`config.mk`:
```
export PLATFORM = asap7
export DESIGN_NAME = pipe_skid_buf_flat
export DESIGN_NICKNAME = d
export VERILOG_FILES = /design/src/rtl/pipe_skid_buf_pkg.sv /design/src/rtl/pipe_skid_buf_if.sv /design/src/rtl/pipe_skid_buf_skid_entry.sv /design/src/rtl/pipe_skid_buf.sv /design/src/flat_wrapper.sv
export SDC_FILE = /design/constraint.sdc
export NUM_CORES = 1
export LEC_CHECK = 0
export BUFFER_PORTS_ARGS = -buffer_cell BUFx2_ASAP7_75t_R
export CAP_MARGIN = 20
export CORE_MARGIN = 1.2
export CORE_UTILIZATION = 31
export CORNER = TC
export CTS_BUF_LIST = BUFx8_ASAP7_75t_R
export DETAILED_ROUTE_END_ITERATION = 8
export GPL_TIMING_DRIVEN = 0
export SYNTH_ARGS = -nofsm -noshare
export SYNTH_HDL_FRONTEND = slang
export SYNTH_SLANG_ARGS = --single-unit
export TNS_END_PERCENT = 20
```
`constraint.sdc`:
```
# times in ps, capacitances in fF
create_clock -name i_clk -period 240 [get_ports i_clk]
set_input_delay 0 -clock i_clk [delete_from_list [all_inputs] [get_ports i_clk]]
set_output_delay 0 -clock i_clk [all_outputs]
set_load 5 [all_outputs]
```
`src/rtl/pipe_skid_buf_pkg.sv`:
```
// -----------------------------------------------------------------------------
// pipe_pkg
// Shared definitions for the pipe_skid_buf block:
//   DATA_W      default data width
//   state_e     occupancy state of the two-entry skid buffer
//   state_count maps an occupancy state to its entry count (0..2)
// -----------------------------------------------------------------------------
package pipe_pkg;

   localparam int DATA_W = 16;

   typedef enum logic [1:0] {
      EMPTY = 2'd0,
      ONE   = 2'd1,
      FULL  = 2'd2
   } state_e;

   function automatic logic [1:0] state_count(input state_e s);
      logic [1:0] c;
      case (s)
         EMPTY:   c = 2'd0;
         ONE:     c = 2'd1;
         FULL:    c = 2'd2;
         default: c = 2'd0;
      endcase
      return c;
   endfunction

endpackage

```
`src/rtl/pipe_skid_buf_if.sv`:
```
// -----------------------------------------------------------------------------
// pipe_skid_buf_if
// Producer/consumer handshake bundle of the skid buffer.
//   in_data/in_valid/in_ready    producer side
//   out_data/out_valid/out_ready consumer side
//   count                        number of held entries (0..2)
// Modports:
//   slave  - the buffer's view (accepts from producer, drives consumer)
//   master - the environment's view (drives producer/consumer inputs)
// -----------------------------------------------------------------------------
interface pipe_skid_buf_if #(
   parameter int N = pipe_pkg::DATA_W
);
   logic [N-1:0] in_data;
   logic         in_valid;
   logic         in_ready;
   logic [N-1:0] out_data;
   logic         out_valid;
   logic         out_ready;
   logic [1:0]   count;

   modport slave (
      input  in_data,
      input  in_valid,
      output in_ready,
      output out_data,
      output out_valid,
      input  out_ready,
      output count
   );

   modport master (
      output in_data,
      output in_valid,
      input  in_ready,
      input  out_data,
      input  out_valid,
      output out_ready,
      input  count
   );
endinterface

```
`src/rtl/pipe_skid_buf_skid_entry.sv`:
```
// -----------------------------------------------------------------------------
// skid_entry
// One N-bit storage entry of the skid buffer.
//   i_clk    clock, rising edge
//   i_rst_n  synchronous active-low reset, clears the entry to zero
//   i_load   load enable, captures i_d on the next edge
//   i_d      data to capture
//   o_q      stored value
// -----------------------------------------------------------------------------
module skid_entry #(
   parameter int N = pipe_pkg::DATA_W
) (
   input  logic         i_clk,
   input  logic         i_rst_n,
   input  logic         i_load,
   input  logic [N-1:0] i_d,
   output logic [N-1:0] o_q
);

   logic [N-1:0] r_q;

   // Entry register: reset wins over load; without load the value is held.
   always_ff @(posedge i_clk) begin
      if (!i_rst_n) begin
         r_q <= '0;
      end else if (i_load) begin
         r_q <= i_d;
      end else begin
         r_q <= r_q;
      end
   end

   assign o_q = r_q;

endmodule

```
`src/rtl/pipe_skid_buf.sv`:
```
// -----------------------------------------------------------------------------
// pipe_skid_buf
// Two-entry skid buffer. The main entry drives out_data; the skid entry
// catches one extra word when the consumer stalls while the buffer already
// holds data. Handshake outputs decode only the registered state, so there is
// no combinational path from out_ready to in_ready.
//   i_clk    clock, rising edge
//   i_reset  synchronous active-low reset (highest priority)
//   i_flush  synchronous flush to EMPTY; input offered that cycle is dropped
//   bus      pipe_skid_buf_if.slave handshake bundle
// -----------------------------------------------------------------------------
module pipe_skid_buf
   import pipe_pkg::*;
#(
   parameter int N = DATA_W
) (
   input  logic           i_clk,
   input  logic           i_reset,
   input  logic           i_flush,
   pipe_skid_buf_if.slave bus
);

   state_e       r_state;
   state_e       w_state_nxt;
   logic         w_in_ready;
   logic         w_out_valid;
   logic         w_in_xfer;
   logic         w_out_xfer;
   logic         w_load_main;
   logic         w_load_skid;
   logic         w_main_from_skid;
   logic [N-1:0] w_main_d;
   logic [N-1:0] w_main_q;
   logic [N-1:0] w_skid_q;

   // Handshake decode from the registered state only.
   always_comb begin
      w_in_ready  = 1'b1;
      w_out_valid = 1'b0;
      case (r_state)
         EMPTY: begin
            w_in_ready  = 1'b1;
            w_out_valid = 1'b0;
         end
         ONE: begin
            w_in_ready  = 1'b1;
            w_out_valid = 1'b1;
         end
         FULL: begin
            w_in_ready  = 1'b0;
            w_out_valid = 1'b1;
         end
         default: begin
            w_in_ready  = 1'b1;
            w_out_valid = 1'b0;
         end
      endcase
   end

   assign w_in_xfer  = bus.in_valid  & w_in_ready;
   assign w_out_xfer = w_out_valid   & bus.out_ready;

   // Next-state and entry load decisions. A flush suppresses every load so
   // out_data keeps its last value while the buffer reads as empty.
   always_comb begin
      w_state_nxt      = r_state;
      w_load_main      = 1'b0;
      w_load_skid      = 1'b0;
      w_main_from_skid = 1'b0;
      if (i_flush) begin
         w_state_nxt = EMPTY;
      end else begin
         case (r_state)
            EMPTY: begin
               if (w_in_xfer) begin
                  w_state_nxt = ONE;
                  w_load_main = 1'b1;
               end else begin
                  w_state_nxt = EMPTY;
               end
            end
            ONE: begin
               if (w_in_xfer && w_out_xfer) begin
                  w_state_nxt = ONE;
                  w_load_main = 1'b1;
               end else if (w_in_xfer) begin
                  w_state_nxt = FULL;
                  w_load_skid = 1'b1;
               end else if (w_out_xfer) begin
                  w_state_nxt = EMPTY;
               end else begin
                  w_state_nxt = ONE;
               end
            end
            FULL: begin
               // in_ready is low here, so only the skid word can move up.
               if (w_out_xfer) begin
                  w_state_nxt      = ONE;
                  w_load_main      = 1'b1;
                  w_main_from_skid = 1'b1;
               end else begin
                  w_state_nxt = FULL;
               end
            end
            default: begin
               w_state_nxt = EMPTY;
            end
         endcase
      end
   end

   assign w_main_d = w_main_from_skid ? w_skid_q : bus.in_data;

   // Occupancy state register; reset has priority over flush and handshakes.
   always_ff @(posedge i_clk) begin
      if (!i_reset) begin
         r_state <= EMPTY;
      end else begin
         r_state <= w_state_nxt;
      end
   end

   skid_entry #(.N(N)) u_main (
      .i_clk   (i_clk),
      .i_rst_n (i_reset),
      .i_load  (w_load_main),
      .i_d     (w_main_d),
      .o_q     (w_main_q)
   );

   skid_entry #(.N(N)) u_skid (
      .i_clk   (i_clk),
      .i_rst_n (i_reset),
      .i_load  (w_load_skid),
      .i_d     (bus.in_data),
      .o_q     (w_skid_q)
   );

   assign bus.in_ready  = w_in_ready;
   assign bus.out_valid = w_out_valid;
   assign bus.out_data  = w_main_q;
   assign bus.count     = state_count(r_state);

endmodule

```
`src/flat_wrapper.sv`:
```
// flat-port wrapper written by rule: the top's interface ports become plain ports
module pipe_skid_buf_flat import pipe_pkg::*;
#(
   parameter int N = DATA_W
)
  (i_clk, i_reset, i_flush, bus_in_data, bus_in_valid, bus_in_ready, bus_out_data, bus_out_valid, bus_out_ready, bus_count);
  pipe_skid_buf_if #(.N(N)) bus_i ();
  input  logic i_clk;
  input  logic i_reset;
  input  logic i_flush;
  input wire logic [$bits(bus_i.in_data)-1:0] bus_in_data;
  input wire logic [$bits(bus_i.in_valid)-1:0] bus_in_valid;
  output wire logic [$bits(bus_i.in_ready)-1:0] bus_in_ready;
  output wire logic [$bits(bus_i.out_data)-1:0] bus_out_data;
  output wire logic [$bits(bus_i.out_valid)-1:0] bus_out_valid;
  input wire logic [$bits(bus_i.out_ready)-1:0] bus_out_ready;
  output wire logic [$bits(bus_i.count)-1:0] bus_count;
  assign bus_i.in_data = bus_in_data;
  assign bus_i.in_valid = bus_in_valid;
  assign bus_in_ready = bus_i.in_ready;
  assign bus_out_data = bus_i.out_data;
  assign bus_out_valid = bus_i.out_valid;
  assign bus_i.out_ready = bus_out_ready;
  assign bus_count = bus_i.count;
  pipe_skid_buf #(.N(N)) u_core (.i_clk(i_clk), .i_reset(i_reset), .i_flush(i_flush), .bus(bus_i));
endmodule
```
`asap7_excerpts/config.mk`:
```
# Excerpt of asap7/config.mk
# The design's config.mk overrides what is set with ?=.
export DONT_USE_CELLS          = *x1p*_ASAP7* *xp*_ASAP7*
export DONT_USE_CELLS          += SDF* ICG*
export MIN_ROUTING_LAYER       ?= M2
export MIN_CLK_ROUTING_LAYER   ?= M4
export MAX_ROUTING_LAYER       ?= M7
```
`asap7_excerpts/tech.lef`:
```
# Excerpt of asap7/lef/asap7_tech_1x_201209.lef
LAYER M2
  TYPE ROUTING ;
  DIRECTION HORIZONTAL ;
  WIDTH 0.018 ;
  PITCH 0.045 0.036 ;
END M2
LAYER M3
  TYPE ROUTING ;
  DIRECTION VERTICAL ;
  PITCH 0.036 ;
  WIDTH 0.018 ;
END M3
LAYER M4
  TYPE ROUTING ;
  DIRECTION HORIZONTAL ;
  PITCH 0.048 ;
  WIDTH 0.024 ;
END M4
LAYER M5
  TYPE ROUTING ;
  DIRECTION VERTICAL ;
  PITCH 0.048 ;
  WIDTH 0.024 ;
END M5
LAYER M6
  TYPE ROUTING ;
  DIRECTION HORIZONTAL ;
  PITCH 0.064 ;
  WIDTH 0.032 ;
END M6
LAYER M7
  TYPE ROUTING ;
  DIRECTION VERTICAL ;
  PITCH 0.064 ;
  WIDTH 0.032 ;
  TYPE ROUTING ;
  DIRECTION VERTICAL ;
END M7
# Excerpt of asap7/lef/asap7sc7p5t_28_R_1x_220121a.lef
SITE asap7sc7p5t
  CLASS CORE ;
  SIZE 0.054 BY 0.270 ;
END asap7sc7p5t
```
`asap7_excerpts/setRC.tcl`:
```
# Excerpt of asap7/setRC.tcl
# kohm/um and fF/um, for estimates until the routed wires are extracted.
set_layer_rc -layer M2 -resistance 4.62311E-02 -capacitance 1.84542E-01
set_layer_rc -layer M3 -resistance 3.63251E-02 -capacitance 1.53955E-01
set_layer_rc -layer M4 -resistance 2.03083E-02 -capacitance 1.89434E-01
set_layer_rc -layer M5 -resistance 1.93005E-02 -capacitance 1.71593E-01
set_layer_rc -layer M6 -resistance 1.18619E-02 -capacitance 1.76146E-01
set_layer_rc -layer M7 -resistance 1.25311E-02 -capacitance 1.47030E-01
set_wire_rc -signal -resistance 3.23151E-02 -capacitance 1.73323E-01
set_wire_rc -clock -resistance 5.13971E-02 -capacitance 1.44549E-01
```
`asap7_excerpts/cells.lib`:
```
/* Excerpt of the cell library that the flow read, with its values unchanged. Cells: for some kinds
   of gate, the type with the most instances after synthesis (run 1). It also covers part of the
   worst setup path after layout (run 1). Some of that path's arcs have their delay table, with only
   the index points near the path's slews and loads. Further tables are examples, with their first
   few index points only. Units and nominal conditions, the same in each file, are given once. Other
   cells, attributes and tables are omitted. */
/* asap7/lib/NLDM/asap7sc7p5t_INVBUF_RVT_TT_nldm_220122.lib.gz */
library (asap7sc7p5t_INVBUF_RVT_TT_nldm_211120) {
  delay_model : table_lookup;
  capacitive_load_unit (1,ff);
  leakage_power_unit : "1pW";
  time_unit : "1ps";
  voltage_unit : "1V";
  input_threshold_pct_fall : 50;
  input_threshold_pct_rise : 50;
  nom_temperature : 25;
  nom_voltage : 0.7;
  output_threshold_pct_fall : 50;
  output_threshold_pct_rise : 50;
  slew_lower_threshold_pct_fall : 10;
  slew_lower_threshold_pct_rise : 10;
  slew_upper_threshold_pct_fall : 90;
  slew_upper_threshold_pct_rise : 90;
  operating_conditions (PVT_0P7V_25C) {
    process : 1;
    temperature : 25;
    voltage : 0.7;
  }
  lu_table_template (delay_template_7x7_x1) {
    variable_1 : input_net_transition;
    variable_2 : total_output_net_capacitance;
  }
  cell (BUFx2_ASAP7_75t_R) {
    area : 0.0729;
    pin (Y) {
      direction : output;
      function : "A";
      max_capacitance : 92.16;
      timing () {
        related_pin : "A";
        timing_sense : positive_unate;
        timing_type : combinational;
        cell_fall (delay_template_7x7_x1) {
          index_1 ("5, 10, 20");
          index_2 ("2.88, 5.76");
          values ( \
            "21.5177, 26.7805", \
            "23.2247, 28.4881", \
            "26.8191, 32.0155" \
          );
        }
      }
    }
    pin (A) {
      direction : input;
      capacitance : 0.534279;
    }
  }
  cell (BUFx4f_ASAP7_75t_R) {
    area : 0.11664;
    pin (Y) {
      direction : output;
      function : "A";
      max_capacitance : 184.32;
      timing () {
        related_pin : "A";
        timing_sense : positive_unate;
        timing_type : combinational;
        cell_fall (delay_template_7x7_x1) {
          index_1 ("20, 40");
          index_2 ("2.88, 5.76, 11.52, 23.04");
          values ( \
            "22.941, 25.9408, 31.1485, 40.7929", \
            "29.1482, 32.2832, 37.5894, 47.3104" \
          );
        }
      }
    }
    pin (A) {
      direction : input;
      capacitance : 1.00419;
    }
  }
  cell (INVx1_ASAP7_75t_R) {
    area : 0.04374;
    leakage_power () {
      value : 51.1588;
    }
    pin (Y) {
      direction : output;
      function : "!A";
      max_capacitance : 46.08;
      timing () {
        related_pin : "A";
        timing_sense : negative_unate;
        timing_type : combinational;
        cell_fall (delay_template_7x7_x1) {
          index_1 ("10, 20, 40");
          index_2 ("0.72, 1.44, 2.88, 5.76, 11.52");
          values ( \
            "7.71302, 10.1596, 14.8368, 24.1492, 42.761", \
            "10.1061, 13.3743, 18.4017, 27.697, 46.399", \
            "13.269, 17.8226, 24.5832, 35.049, 53.655" \
          );
        }
      }
    }
    pin (A) {
      direction : input;
      capacitance : 0.619928;
    }
  }
}
/* asap7/lib/NLDM/asap7sc7p5t_OA_RVT_TT_nldm_211120.lib.gz */
library (asap7sc7p5t_OA_RVT_TT_nldm_211120) {
  cell (OA211x2_ASAP7_75t_R) {
    area : 0.11664;
    leakage_power () {
      value : 158.446;
    }
    pin (Y) {
      direction : output;
      function : "(A1 * B * C) + (A2 * B * C)";
      max_capacitance : 92.16;
    }
    pin (A1) {
      direction : input;
      capacitance : 0.488092;
    }
    pin (A2) {
      direction : input;
      capacitance : 0.516908;
    }
    pin (B) {
      direction : input;
      capacitance : 0.393812;
    }
    pin (C) {
      direction : input;
      capacitance : 0.404454;
    }
  }
}
/* asap7/lib/NLDM/asap7sc7p5t_SEQ_RVT_TT_nldm_220123.lib */
library (asap7sc7p5t_SEQ_RVT_TT_nldm_220123) {
  lu_table_template (delay_template_7x7) {
    variable_1 : input_net_transition;
    variable_2 : total_output_net_capacitance;
  }
  power_lut_template (passive_power_template_7x1) {
    variable_1 : input_transition_time;
  }
  cell (DFFHQNx1_ASAP7_75t_R) {
    area : 0.2916;
    leakage_power () {
      value : 229.737;
    }
    pin (QN) {
      direction : output;
      function : "IQN";
      max_capacitance : 46.08;
      timing () {
        related_pin : "CLK";
        timing_sense : non_unate;
        timing_type : rising_edge;
        cell_rise (delay_template_7x7) {
          index_1 ("10, 20");
          index_2 ("1.44, 2.88");
          values ( \
            "53.4897, 61.4278", \
            "56.7494, 64.6866" \
          );
        }
      }
    }
    pin (CLK) {
      direction : input;
      capacitance : 0.474736;
      internal_power () {
        when : "(!D * !QN)";
        fall_power (passive_power_template_7x1) {
          index_1 ("5, 10");
          values ( \
            "0.573837, 0.570405" \
          );
        }
      }
    }
    pin (D) {
      direction : input;
      capacitance : 0.558822;
    }
    ff (IQN,IQNN) {
      clocked_on : "CLK";
      next_state : "!D";
    }
  }
}
/* asap7/lib/NLDM/asap7sc7p5t_SIMPLE_RVT_TT_nldm_211120.lib.gz */
library (asap7sc7p5t_SIMPLE_RVT_TT_nldm_211120) {
  lu_table_template (delay_template_7x7_x1) {
    variable_1 : input_net_transition;
    variable_2 : total_output_net_capacitance;
  }
  cell (NAND2x1_ASAP7_75t_R) {
    area : 0.08748;
    leakage_power () {
      value : 91.2355;
    }
    pin (Y) {
      direction : output;
      function : "(!A) + (!B)";
      max_capacitance : 46.08;
    }
    pin (A) {
      direction : input;
      capacitance : 0.990183;
    }
    pin (B) {
      direction : input;
      capacitance : 0.990331;
    }
  }
  cell (NAND2x2_ASAP7_75t_R) {
    area : 0.1458;
    pin (Y) {
      direction : output;
      function : "(!A) + (!B)";
      max_capacitance : 92.16;
      timing () {
        related_pin : "A";
        timing_sense : negative_unate;
        timing_type : combinational;
        cell_rise (delay_template_7x7_x1) {
          index_1 ("10, 20");
          index_2 ("1.44, 2.88");
          values ( \
            "12.0015, 14.9962", \
            "15.6461, 18.69" \
          );
        }
      }
    }
    pin (A) {
      direction : input;
      capacitance : 1.92205;
    }
    pin (B) {
      direction : input;
      capacitance : 2.03952;
    }
  }
  cell (OR2x2_ASAP7_75t_R) {
    area : 0.08748;
    pin (Y) {
      direction : output;
      function : "(A) + (B)";
      max_capacitance : 92.16;
      timing () {
        related_pin : "A";
        timing_sense : positive_unate;
        timing_type : combinational;
        cell_fall (delay_template_7x7_x1) {
          index_1 ("10, 20");
          index_2 ("1.44, 2.88, 5.76");
          values ( \
            "24.6665, 28.09, 33.7801", \
            "27.2694, 30.695, 36.3814" \
          );
        }
      }
    }
    pin (A) {
      direction : input;
      capacitance : 0.506717;
    }
    pin (B) {
      direction : input;
      capacitance : 0.520764;
    }
  }
  cell (OR3x1_ASAP7_75t_R) {
    area : 0.08748;
    leakage_power () {
      value : 98.7865;
    }
    pin (Y) {
      direction : output;
      function : "(A) + (B) + (C)";
      max_capacitance : 46.08;
    }
    pin (A) {
      direction : input;
      capacitance : 0.591509;
    }
    pin (B) {
      direction : input;
      capacitance : 0.553062;
    }
    pin (C) {
      direction : input;
      capacitance : 0.553348;
    }
  }
}
```
# Word level (Yosys, flattened, before mapping)
# Index checks and enable logic that the tools add are counted.
[word_totals] register_bits=34 output_inout_bits=20 wordCells=32
[classes] n_eq_ne=2 mux=20 bitwise_logic=3 reduce_logical=4
[ops] op="16-bit 2-to-1 mux" count=1
[ops] op="1-bit 2-to-1 mux" count=13
[ops] op="2-bit 2-to-1 mux" count=3
[ops] op="2-bit case mux with 3 select lines" count=1
[ops] op="2-bit case mux with 2 select lines" count=1
[ops] op="2-bit OR reduction" count=2
[ops] op="1-bit case mux with 3 select lines" count=1
[ops] op="1-bit bitwise AND" count=2
[ops] op="2-bit by 1-bit equality test with 1-bit output, second input constant" count=1
[ops] op="2-bit equality test, second input constant" count=1
[ops] op="2-bit zero test" count=1
[ops] op="1-bit logical AND" count=1
[ops] op="1-bit inverter" count=1

# Longest topological paths before layout
# Gate-level depths: netlist (run 1).
[logic_depth] depth_word=8 mapped_depth=6 ltp_nobuf=4

# Modules after synthesis
# From an unflattened synthesis (run 1), not the netlist that was laid out.
[unflattened] hier_cells=226 hier_area_um2=26.973
[by_module_without_submodules] mod="skid_entry" n_inst=2 cells_per_inst=84 area_per_inst_um2=10.658
[by_module_without_submodules] mod="pipe_skid_buf" n_inst=1 cells_per_inst=58 area_per_inst_um2=5.657

# Worst setup path before layout (run 1)
# OpenSTA, ideal clock, no wires.
[synth_timing] path_kind="reg-to-output" from="register u_core.r_state[1]" to="output port bus_out_valid" t_arrival_ps=235.2 required_time_ps=240.0 slack_ps=4.8 stages_incl_launch_ff=6 path_buffers=1 cell_sequence="DFFHQNx1 > INVx1 > BUFx2 > NAND2x1 > INVx1 > OR2x2"
[synth_between] elab_chain_len=3
[synth_lines] element="start: declaration" line="pipe_skid_buf.sv:23" source="state_e r_state;"
[synth_lines] element="start signal: assignment" line="pipe_skid_buf.sv:119" source="r_state <= w_state_nxt;"
[synth_lines] element="2-bit by 1-bit equality test with 1-bit output or 2-bit equality test (tied branches)" line="pipe_skid_buf.sv:40" source="case (r_state)"
[synth_lines] element="2-bit OR reduction (no source line) (*)"
[synth_lines] element="1-bit 2-to-1 mux (*)" line="pipe_skid_buf.sv:40"
[synth_lines] element="end: declaration" line="flat_wrapper.sv:15" source="output wire logic [$bits(bus_i.out_valid)-1:0] bus_out_valid;"
# Mark *: on every way between the ends. The rest lies on a longest branch, timed or not.

# Worst setup path after layout (run 1)
# Ends and elaborated chain as after synthesis.

# Use of the excerpt's cells after synthesis (run 1)
[synth_cells_by_type] cell_type="INVx1" count=37 area_um2=1.618
[synth_cells_by_type] cell_type="DFFHQNx1" count=34 area_um2=9.914
[synth_cells_by_type] cell_type="NAND2x1" count=18 area_um2=1.575
[synth_cells_by_type] cell_type="OR3x1" count=18 area_um2=1.575
[synth_cells_by_type] cell_type="OA211x2" count=17 area_um2=1.983
[synth_cells_by_type] cell_type="BUFx2" count=6 area_um2=0.437
[synth_cells_by_type] cell_type="BUFx4f" count=1 area_um2=0.117
[synth_cells_by_type] cell_type="OR2x2" count=1 area_um2=0.087
[synth_cells_by_type] cell_type="other types (15)" count=54 area_um2=5.642
[synth_cells_by_type] cell_type="total" count=186 area_um2=22.949

# Worst setup path after layout (run 1), arc by arc
# With extracted wires. A load is pins plus wire; the timer also models wire resistance, so a delay can differ from the table's value at that load.
[layout_path_start] path_kind="reg-to-output" launch_clock_arrival_ps=46.3
[layout_path_arcs] cell_type="DFFHQNx1" pins="CLK -> QN" edges="rise -> rise" wire_delay_in_ps=0.0 input_slew_ps=14.2 load_fF=1.49 arc_delay_ps=55.1 t_out_ps=101.3
[layout_path_arcs] cell_type="INVx1" pins="A -> Y" edges="rise -> fall" wire_delay_in_ps=0.1 input_slew_ps=25.1 load_fF=2.93 arc_delay_ps=20.1 t_out_ps=121.5
[layout_path_arcs] cell_type="BUFx4f" pins="A -> Y" edges="fall -> fall" wire_delay_in_ps=0.2 input_slew_ps=25.2 load_fF=8.42 arc_delay_ps=29.7 t_out_ps=151.5
[layout_path_arcs] cell_type="NAND2x2" pins="A -> Y" edges="fall -> rise" wire_delay_in_ps=0.5 input_slew_ps=20.0 load_fF=2.55 arc_delay_ps=17.9 t_out_ps=169.8
[layout_path_arcs] cell_type="INVx1" pins="A -> Y" edges="rise -> fall" wire_delay_in_ps=0.5 input_slew_ps=19.7 load_fF=1.17 arc_delay_ps=12.0 t_out_ps=182.3
[layout_path_arcs] cell_type="OR2x2" pins="A -> Y" edges="fall -> fall" wire_delay_in_ps=0.1 input_slew_ps=12.9 load_fF=0.58 arc_delay_ps=23.4 t_out_ps=205.8
[layout_path_arcs] cell_type="BUFx2" pins="A -> Y" edges="fall -> fall" wire_delay_in_ps=0.0 input_slew_ps=8.2 load_fF=5.25 arc_delay_ps=26.6 t_out_ps=232.5
[layout_capture] t_arrival_ps=233.0 required_time_ps=240.0 slack_ps=7.0

==> results of run 1 <==
repair_timing:
item                                    CTS  global route
setup buffers                             2             3
gates resized for setup                   2             2
hold buffers                             20             0
pin swaps                                 0             2
endpoints found under the setup margin    2            11
endpoints found under the hold margin    34             0
flip-flops by register name (all words and copies together), names as in the netlist:
name and count:
u_core.r_state 2, u_core.u_main.o_q 16, u_core.u_skid.o_q 16
stage by stage:
stage	instance area [um2]	total power, uW	util	setup WS, ps
after CTS	30.4	383	0.425	4.39
after floorplan	22.9	219	-	4.76
final	30.7	382	0.430	7.02
after global placement	27.5	235	0.385	1.97
after detailed placement	27.5	235	0.385	-1.06
after global routing	30.7	391	0.430	0.325
critical path, delay by kind of cell (launching register included):
kind          cells  cell delay, ps
buf+inv           4              88
flops             1              55
simple gates      2              41
final cells by class:
cell class	instances	area share
Timing Repair Buffer	63	0.152
Multi-Input combinational cell	99	0.325
Tap cell	62	0.0588
Inverter	38	0.0546
Clock inverter	2	0.00332
Buffer	15	0.0498
Clock buffer	6	0.0342
Sequential cell	34	0.323
final timing paths:
kind	from	end	slack (ps)	depth (start not counted)
worst min register to register	u_core.u_main.o_q[2]	u_core.u_main.o_q[2]	63	2
worst min-delay path	bus_in_data[8]	u_core.u_skid.o_q[8]	4	3
worst max-delay path	u_core.r_state[1]	bus_out_valid	7	6
worst max register to register	u_core.r_state[1]	u_core.u_main.o_q[14]	7	6
power by group through the flow:
stage	Sequential, uW	Clock [uW]	Combinational [uW]
floorplan	184	0	35.4
global placement	184	0	50.9
detailed placement	184	0	51.0
CTS	179	148	56.7
global route	179	152	60.5
finish	179	145	57.5
cells in the final DEF, fill, tap and decap left out, drive strengths merged:
master  count
OAI21       1
AND2        3
DFFHQN     34
OA211      17
NAND2      18
AOI211      1
AO22        1
OA21        1
BUF        84
OR5         1
AND3        1
OR2         1
AO21       17
INV        40
OR3        19
AO32       16
NOR2        1
AOI21       1
routing by layer:
layer  part of all wire  track usage
M6                    0            0
M7                    0            0
M2                 0.40        0.108
M5                0.054       0.0208
M4                0.065       0.0191
M3                 0.48        0.102
kinds of logic (layout without fill, tap and decap cells):
family,Yosys count,in the layout,share of synthesized area
AND/OR/NAND/NOR,44,44,0.170
AO/OA/AOI/OAI,55,55,0.260
buffers and inverters,53,124,0.138
flip-flops,34,34,0.432
==> results.ini, run 1 <==
[logic_synthesis]
synth_common_cells = INVx1, DFFHQNx1, NAND2x1, OR3x1
ys_warn_count = 1
synth_ff_type = DFFHQNx1
yosysMostFrequentCell = INVx1
yosysTopAreaCell = DFFHQNx1
synthCells = 186
syn_avg_cell_area_um2 = 0.123
ys_ff_latch = 34
synth.distinct_cells = 23
synth_area_um2 = 22.9
synthTopCellsByArea = DFFHQNx1, OA211x2, AO32x1
synth_top_area_share = 0.432
syn_nets = 207
ys_seq_area_frac = 0.432
synthArstFlopShare = 0

[worst_setup_path]
critPathMaxStageDelay_ps = 55
cpMostUsedCell = INVx1
crit_path_start_kind = flip-flop
cpMaxStageDelayCell = DFFHQNx1
path_class = flip-flop to primary output
critPathArrivalTime_ps = 233
crit_chain = INVx1 -> BUFx4f -> NAND2x2 -> INVx1 -> OR2x2 -> BUFx2
worstSetupEndpointType = primary output
required_ps = 240
cp_max_fo = 10

[global_routing]
grt_pass1_wl_um = 801
grt_max_degree = 11
grt.overflow.total = 0
grt_pass1_vias = 1783
grt_usage = 0.0514

[place]
dp_hpwl_um = 347
portBuffers = 38
finalWeightedCongestion = 0.521
dp_cells = 286

[detailed_routing]
dr_wl_m3_um = 238
viasPerCell = 5.71
dr.pass1.iters = 2
drt-wirelength-per-cell_um = 1.55
route.detailed.drc = 0
m2Wirelength_um = 198
postRouteAntennaNets = 0
via_count = 1821
routed_wl_um = 496
first_iter_violations = 23
wl_m4_um = 32

[pwr]
p_int_uw = 290
p_seq_frac = 0.468
power_switching_uw = 91.5
p_leak_uw = 0.0288
cellPowerDensity_nw_per_um2 = 12400
ir_worst_vdd_mv = 2.82
power_frac_clock = 0.381
power_frac_comb = 0.151
p_sw_frac = 0.240

[status]
outcome = finished, final reports clean

[timing]
tightest_slew_ps = 37.5
rsz0062_at_grt = false
max_freq_mhz = 4290
fin_crit_sh = 0.971
clock_skew_ps = 1.73
min_period_ps = 233
report.final.slew_viol_count = 0
timing.setup.tns_ps = 0
holdWs_ps = 3.50
hold_viol = 0
setup_viol = 0
maxSlewHeadroom = 0.883

[finish]
seq_area_um2 = 9.91
fin_cells = 319
syn_to_final_growth_pct = 33.9
filler_cell_count = 387
drive_above_1_share = 0.432
num-nets-final = 277
multiInputGateArea_um2 = 9.99
diodes = 0

[cts]
cts_made_buffers = 5
ctsHtreeMaxLevel = 2
cts_sinks = 34
cts_tree = done
clockBufferDepth = 2
path_clk_slew_ps = 15
ctsRootBufferMaster = BUFx8
clk_latency_ps = 46

[worst_hold_path]
hold_class = primary input to flip-flop

[die]
die_w_um = 11.0
rows = 31
core_um2 = 71.4
start_util = 0.321
fp.dieH_um = 11.0
ioPinCount = 41
dieArea_um2 = 121

[job]
maxCapViolCount = 0

(Power assumes the default switching activity.)
==> run 2: changes to the inputs <==
Settings changed: ABC_AREA set to 1.
==> run 2 against run 1 <==
  * Global-route usage shrank 0.25 points
  * Setup slack gained 3.8 ps
  * Synthesized cell count grew 26%
  * Critical path depth is the same
==> results.ini, run 2 <==
[status]
outcome = finished, final reports clean  ; unchanged

[timing]
max_freq_mhz = 4360  ; was 4290 MHz
holdWs_ps = 7.52  ; was 3.50 ps
hold_viol = 0  ; unchanged
min_period_ps = 229  ; was 233 ps
report.final.slew_viol_count = 0  ; unchanged
clock_skew_ps = 1.95  ; was 1.73 ps
rsz0062_at_grt = false  ; unchanged
tightest_slew_ps = 89.1  ; was 37.5 ps
fin_crit_sh = 0.955  ; was 0.971
setup_viol = 0  ; unchanged
maxSlewHeadroom = 0.722  ; was 0.883

[detailed_routing]
wl_m4_um = 35  ; was 32 um
route.detailed.drc = 0  ; unchanged
dr_wl_m3_um = 275  ; was 238 um
routed_wl_um = 569  ; was 496 um
first_iter_violations = 62  ; was 23
m2Wirelength_um = 232  ; was 198 um
postRouteAntennaNets = 0  ; unchanged
dr.max_layer_used = M5  ; unchanged
dr.pass1.iters = 3  ; was 2
drt-wirelength-per-cell_um = 1.50  ; was 1.55 um
viasPerCell = 5.59  ; was 5.71
via_count = 2124  ; was 1821

[global_routing]
grt_pass1_wl_um = 945  ; was 801 um
grt.overflow.total = 0  ; unchanged
grt_pass1_vias = 2213  ; was 1783
grt_max_degree = 11  ; unchanged
grt_usage = 0.0489  ; was 0.0514

[worst_hold_path]
hold_class = primary input to flip-flop  ; unchanged

[job]
maxCapViolCount = 0  ; unchanged

[logic_synthesis]
synth_area_um2 = 29.5  ; was 22.9 um2
synthTopCellsByArea = DFFHQNx1, AOI21x1, NAND3x1  ; was DFFHQNx1, OA211x2, AO32x1
yosysTopAreaCell = DFFHQNx1  ; unchanged
synth.distinct_cells = 19  ; was 23
synth_common_cells = INVx1, AOI21x1, DFFHQNx1  ; was INVx1, DFFHQNx1, NAND2x1, OR3x1
ys_ff_latch = 34  ; unchanged
ys_seq_area_frac = 0.336  ; was 0.432
synth_top_area_share = 0.336  ; was 0.432
syn_nets = 256  ; was 207
ys_warn_count = 1  ; unchanged
syn_avg_cell_area_um2 = 0.126  ; was 0.123 um2
synthArstFlopShare = 0  ; unchanged
synthCells = 235  ; was 186
yosysMostFrequentCell = INVx1  ; unchanged
synth_ff_type = DFFHQNx1  ; unchanged

[pwr]
power_frac_clock = 0.397  ; was 0.381
ir_worst_vdd_mv = 3.06  ; was 2.82 mV
power_frac_comb = 0.191  ; was 0.151
p_sw_frac = 0.265  ; was 0.240
p_seq_frac = 0.412  ; was 0.468
p_leak_uw = 0.0338  ; was 0.0288 uW
power_switching_uw = 115  ; was 91.5 uW
p_int_uw = 319  ; was 290 uW
cellPowerDensity_nw_per_um2 = 11300  ; was 12400 nW/um2

[finish]
layout_common_cells = BUFx2, INVx1, AOI21x1, DFFHQNx1, NAND2x1  ; was BUFx2, INVx1, DFFHQNx1, OR3x1
num-nets-final = 330  ; was 277
filler_cell_count = 470  ; was 387
drive_above_1_share = 0.361  ; was 0.432
syn_to_final_growth_pct = 29.9  ; was 33.9%
final_common_cell = BUFx2  ; unchanged
design_area_um2 = 38.4  ; was 30.7 um2
diodes = 0  ; unchanged
fin_util = 0.420  ; was 0.430

[worst_setup_path]
reg2reg_slack_ps = 11  ; was 7 ps
worstSetupEndpointType = flip-flop  ; was primary output
cp_max_fo = 10  ; unchanged
required_ps = 273  ; was 240 ps
crit_path_start_kind = flip-flop  ; unchanged
critPathArrivalTime_ps = 262  ; was 233 ps
path_class = flip-flop to flip-flop  ; was flip-flop to primary output

[cts]
path_clk_slew_ps = 15  ; about the same
ctsRootBufferMaster = BUFx8  ; unchanged
cts_made_buffers = 5  ; unchanged
ctsHtreeMaxLevel = 2  ; unchanged
clk_latency_ps = 47  ; was 46 ps
cts_tree = done  ; unchanged
cts_sinks = 34  ; unchanged
clockBufferDepth = 2  ; unchanged

[die]
die_w_um = 12.2  ; was 11.0 um
ioPinCount = 41  ; unchanged
core_um2 = 91.3  ; was 71.4 um2
rows = 35  ; was 31
dieArea_um2 = 148  ; was 121 um2
fp.dieH_um = 12.2  ; was 11.0 um
start_util = 0.323  ; was 0.321

[place]
finalWeightedCongestion = 0.531  ; was 0.521
dp_hpwl_um = 426  ; was 347 um
portBuffers = 39  ; was 38
place_area_um2 = 34.4  ; was 27.5 um2

run 2: what timing repair did:
item,4_1_cts,5_1_grt
gates resized for setup,6,2
hold endpoints to repair,25,0
setup buffers,3,7
hold buffers,19,0
pin swaps,2,5
endpoints found under the setup margin,20,26
run 2: cell type report:
class                           instances  area, um2  area share
Multi-Input combinational cell        147       16.7       0.435
Sequential cell                        34       9.93       0.259
Timing Repair Buffer                   68       5.22       0.136
Tap cell                               70       2.04      0.0532
Inverter                               41       1.90      0.0494
Clock buffer                            8       1.40      0.0365
Buffer                                 12       1.21      0.0315
run 2: power by group through the flow:
stage	Combinational, uW	Clock [uW]	Sequential, uW
after detailed placement	76.0	0	184
after CTS	82.8	175	179
after global placement	75.6	0	184
after floorplan	57.8	0	184
after global routing	87.3	180	179
final	82.7	172	179
run 2: worst paths after layout:
check | from | to | depth (start not counted)
max | u_core.r_state[0] | u_core.u_skid.o_q[8] | 6
min | i_reset | u_core.u_main.o_q[9] | 4
max reg2reg | u_core.r_state[0] | u_core.u_skid.o_q[8] | 6
min reg2reg | u_core.u_main.o_q[1] | u_core.u_main.o_q[1] | 3
run 2: worst max-delay path: stages, from the launching register on:
cell and delay (ps):
DFFHQNx2 71, NOR2x2 25, NAND2x2 17, BUFx6f 23, BUFx2 30, OR3x1 35
AOI21x1 12
run 2: per-layer routing:
layer  vias up  GRT usage
M1         901          -
M2        1120      0.102
M3          76     0.0992
M4          27     0.0169
M5           0     0.0196
M6           0          0
M7           -          0
run 2: kinds of logic (layout without fill, tap and decap cells):
group | count (synthesis) | count (layout) | share of synthesized area
AOI/OAI and AO/OA | 69 | 69 | 0.256
and+or+nand+nor | 78 | 78 | 0.305
DFF | 34 | 34 | 0.336
buffers and inverters | 54 | 129 | 0.104
run 2: metrics by stage:
step                std cells  setup slack [ps]  total power (uW)  setup TNS, ps
floorplan                 235             -15.5               242           -260
global placement          344             -34.3               260           -612
detailed placement        344             -34.5               260           -621
CTS                       374             0.638               437              0
global route              380             0.567               447              0
finish                    380              10.8               434              0
==> run 3: changes to the inputs <==
Settings changed: CORE_MARGIN 1.2 to unset, RECOVER_POWER set to 25.
==> run 3 against run 2 <==
  * Non-clock buffer count shrank 6
  * Register-to-register slack lost 3 ps
  * Die area shrank 6.5%
  * Worst hold slack improved by 0.10 ps
  * Setup slack got worse by 2.8 ps
  * Sequential power about the same
  * Critical path depth is the same
  * Routed wire length is 4.6% lower
  * Clock power about the same
  * Combinational power is 2% lower
  * Largest power group unchanged
==> results.ini, run 3 (synthesized netlist as in run 2, its figures left out) <==
[status]
outcome = finished, final reports clean  ; unchanged

[pwr]
cellPowerDensity_nw_per_um2 = 11400  ; was 11300 nW/um2
ir_worst_vdd_mv = 3.47  ; was 3.06 mV
p_leak_uw = 0.0323  ; was 0.0338 uW

[detailed_routing]
postRouteAntennaNets = 0  ; unchanged
first_iter_violations = 41  ; was 62
viasPerCell = 5.47  ; was 5.59
dr.pass1.iters = 3  ; unchanged
drt-wirelength-per-cell_um = 1.45  ; was 1.50 um
routed_wl_um = 543  ; was 569 um
via_count = 2045  ; was 2124
route.detailed.drc = 0  ; unchanged

[timing]
hold_viol = 0  ; unchanged
min_period_ps = 232  ; was 229 ps
report.final.slew_viol_count = 0  ; unchanged
maxSlewHeadroom = 0.731  ; was 0.722
clock_skew_ps = 1.99  ; was 1.95 ps
tightest_slew_ps = 86.0  ; was 89.1 ps
holdWs_ps = 7.62  ; was 7.52 ps
rsz0062_at_grt = true  ; was false
max_freq_mhz = 4310  ; was 4360 MHz
fin_crit_sh = 0.967  ; was 0.955
setup_viol = 0  ; unchanged
setup_ws_ps = 8.01  ; was 10.8 ps

[finish]
syn_to_final_growth_pct = 27.8  ; was 29.9%
num-nets-final = 324  ; was 330
final_common_cell = BUFx2  ; unchanged
drive_above_1_share = 0.349  ; was 0.361
layout_common_cells = BUFx2, INVx1, AOI21x1, DFFHQNx1, NAND2x1  ; unchanged
fin_util = 0.411  ; was 0.420
design_area_um2 = 37.7  ; was 38.4 um2
fin_cells = 374  ; was 380
diodes = 0  ; unchanged
filler_cell_count = 467  ; was 470

[worst_setup_path]
cp_max_fo = 10  ; unchanged
cp.depth = 6  ; unchanged
critPathArrivalTime_ps = 267  ; was 262 ps
worstSetupEndpointType = flip-flop  ; unchanged
reg2regPathDepth = 6  ; unchanged
crit_family = flip-flops  ; was simple AND/OR/NAND/NOR gates
crit_chain = INVx4 -> NOR3x2 -> OAI21x1 -> BUFx6f -> AOI21x1 -> NOR2x2  ; was NOR2x2 -> NAND2x2 -> BUFx6f -> BUFx2 -> OR3x1 -> AOI21x1
cpMaxStageDelayCell = DFFHQNx2  ; unchanged
crit_path_start_kind = flip-flop  ; unchanged
critPathMaxStageDelay_ps = 75  ; was 71 ps
crit_buf_inv = 2  ; unchanged
required_ps = 275  ; was 273 ps
path_class = flip-flop to flip-flop  ; unchanged

[place]
dp_cells = 344  ; unchanged
dp_hpwl_um = 411  ; was 426 um
finalWeightedCongestion = 0.535  ; was 0.531
portBuffers = 39  ; unchanged
place_area_um2 = 34.4  ; unchanged
place_ws_ps = -32.5  ; was -34.5 ps

[die]
core_um2 = 91.9  ; was 91.3 um2
fp.dieH_um = 11.8  ; was 12.2 um
rows = 35  ; unchanged
start_util = 0.322  ; was 0.323
ioPinCount = 41  ; unchanged
dieArea_um2 = 138  ; was 148 um2
die_w_um = 11.8  ; was 12.2 um

[global_routing]
grt_pass1_vias = 2105  ; was 2213
grt_pass1_wl_um = 933  ; was 945 um
grt_max_degree = 11  ; unchanged
grt_usage = 0.0518  ; was 0.0489
grt.overflow.total = 0  ; unchanged

[job]
maxCapViolCount = 0  ; unchanged

[cts]
cts_made_buffers = 5  ; unchanged
ctsHtreeMaxLevel = 2  ; unchanged
clockBufferDepth = 2  ; unchanged
cts_tree = done  ; unchanged
clk_latency_ps = 47  ; about the same
ctsRootBufferMaster = BUFx8  ; unchanged
cts_sinks = 34  ; unchanged
path_clk_slew_ps = 15  ; about the same

[worst_hold_path]
holdPathStages = 4  ; unchanged
hold_class = primary input to flip-flop  ; unchanged

-- run 3: path summary, 6_finish.rpt --
path                         startpoint               endpoint  slack [ps]
setup / recovery      u_core.r_state[0]   u_core.u_main.o_q[2]           8
hold / removal                  i_reset   u_core.u_main.o_q[9]           8
setup reg to reg      u_core.r_state[0]   u_core.u_main.o_q[2]           8
hold reg to reg   u_core.u_main.o_q[13]  u_core.u_main.o_q[13]          69
-- run 3: timing repair --
item | 4_1_cts | 5_1_grt
hold buffers | 19 | 0
endpoints found under the hold margin | 24 | 0
gates cloned | 0 | 0
gates resized for setup | 6 | 3
pin swaps | 2 | 4
setup buffers | 2 | 1
endpoints found under the setup margin | 20 | 21
-- run 3: routing by layer --
layer  global-route usage  wire length [um]  vias to the layer above
M1                      -                 -                      889
M2                  0.109               214                     1050
M3                  0.108               270                       83
M4                 0.0187                34                       23
M5                 0.0151                23                        0
M6                      0                 0                        0
M7                      0                 0                        -
-- run 3: cell type report --
| cell class | count | area [um2] | area share |
|---|---|---|---|
| Buffer | 13 | 1.31 | 0.0348 |
| Sequential cell | 34 | 9.93 | 0.263 |
| Timing Repair Buffer | 61 | 4.49 | 0.119 |
| Tap cell | 70 | 2.04 | 0.0541 |
| Multi-Input combinational cell | 147 | 16.7 | 0.442 |
| Clock buffer | 8 | 1.40 | 0.0371 |
| Inverter | 41 | 1.90 | 0.0502 |
-- run 3: report_power, final --
part	internal (uW)	switching, uW	total [uW]	leakage (uW)
combinational	29.3	52.0	81.3	0.0228
clock	112	59.1	171	0.00191
sequential	177	2.39	179	0.00760
total	318	113	432	0.0323
-- run 3: worst reg2reg max path: stages, from the launching register on --
cell and delay (ps):
DFFHQNx2 75, INVx4 19, NOR3x2 33, OAI21x1 31
BUFx6f 31, AOI21x1 20, NOR2x2 12
-- run 3: metrics by stage --
| step | total power (uW) | TNS [ps] |
|---|---|---|
| after detailed placement | 260 | -598 |
| after global routing | 444 | -4.61 |
| after global placement | 260 | -616 |
| after floorplan | 242 | -260 |
| final | 432 | 0 |
| after CTS | 435 | 0 |
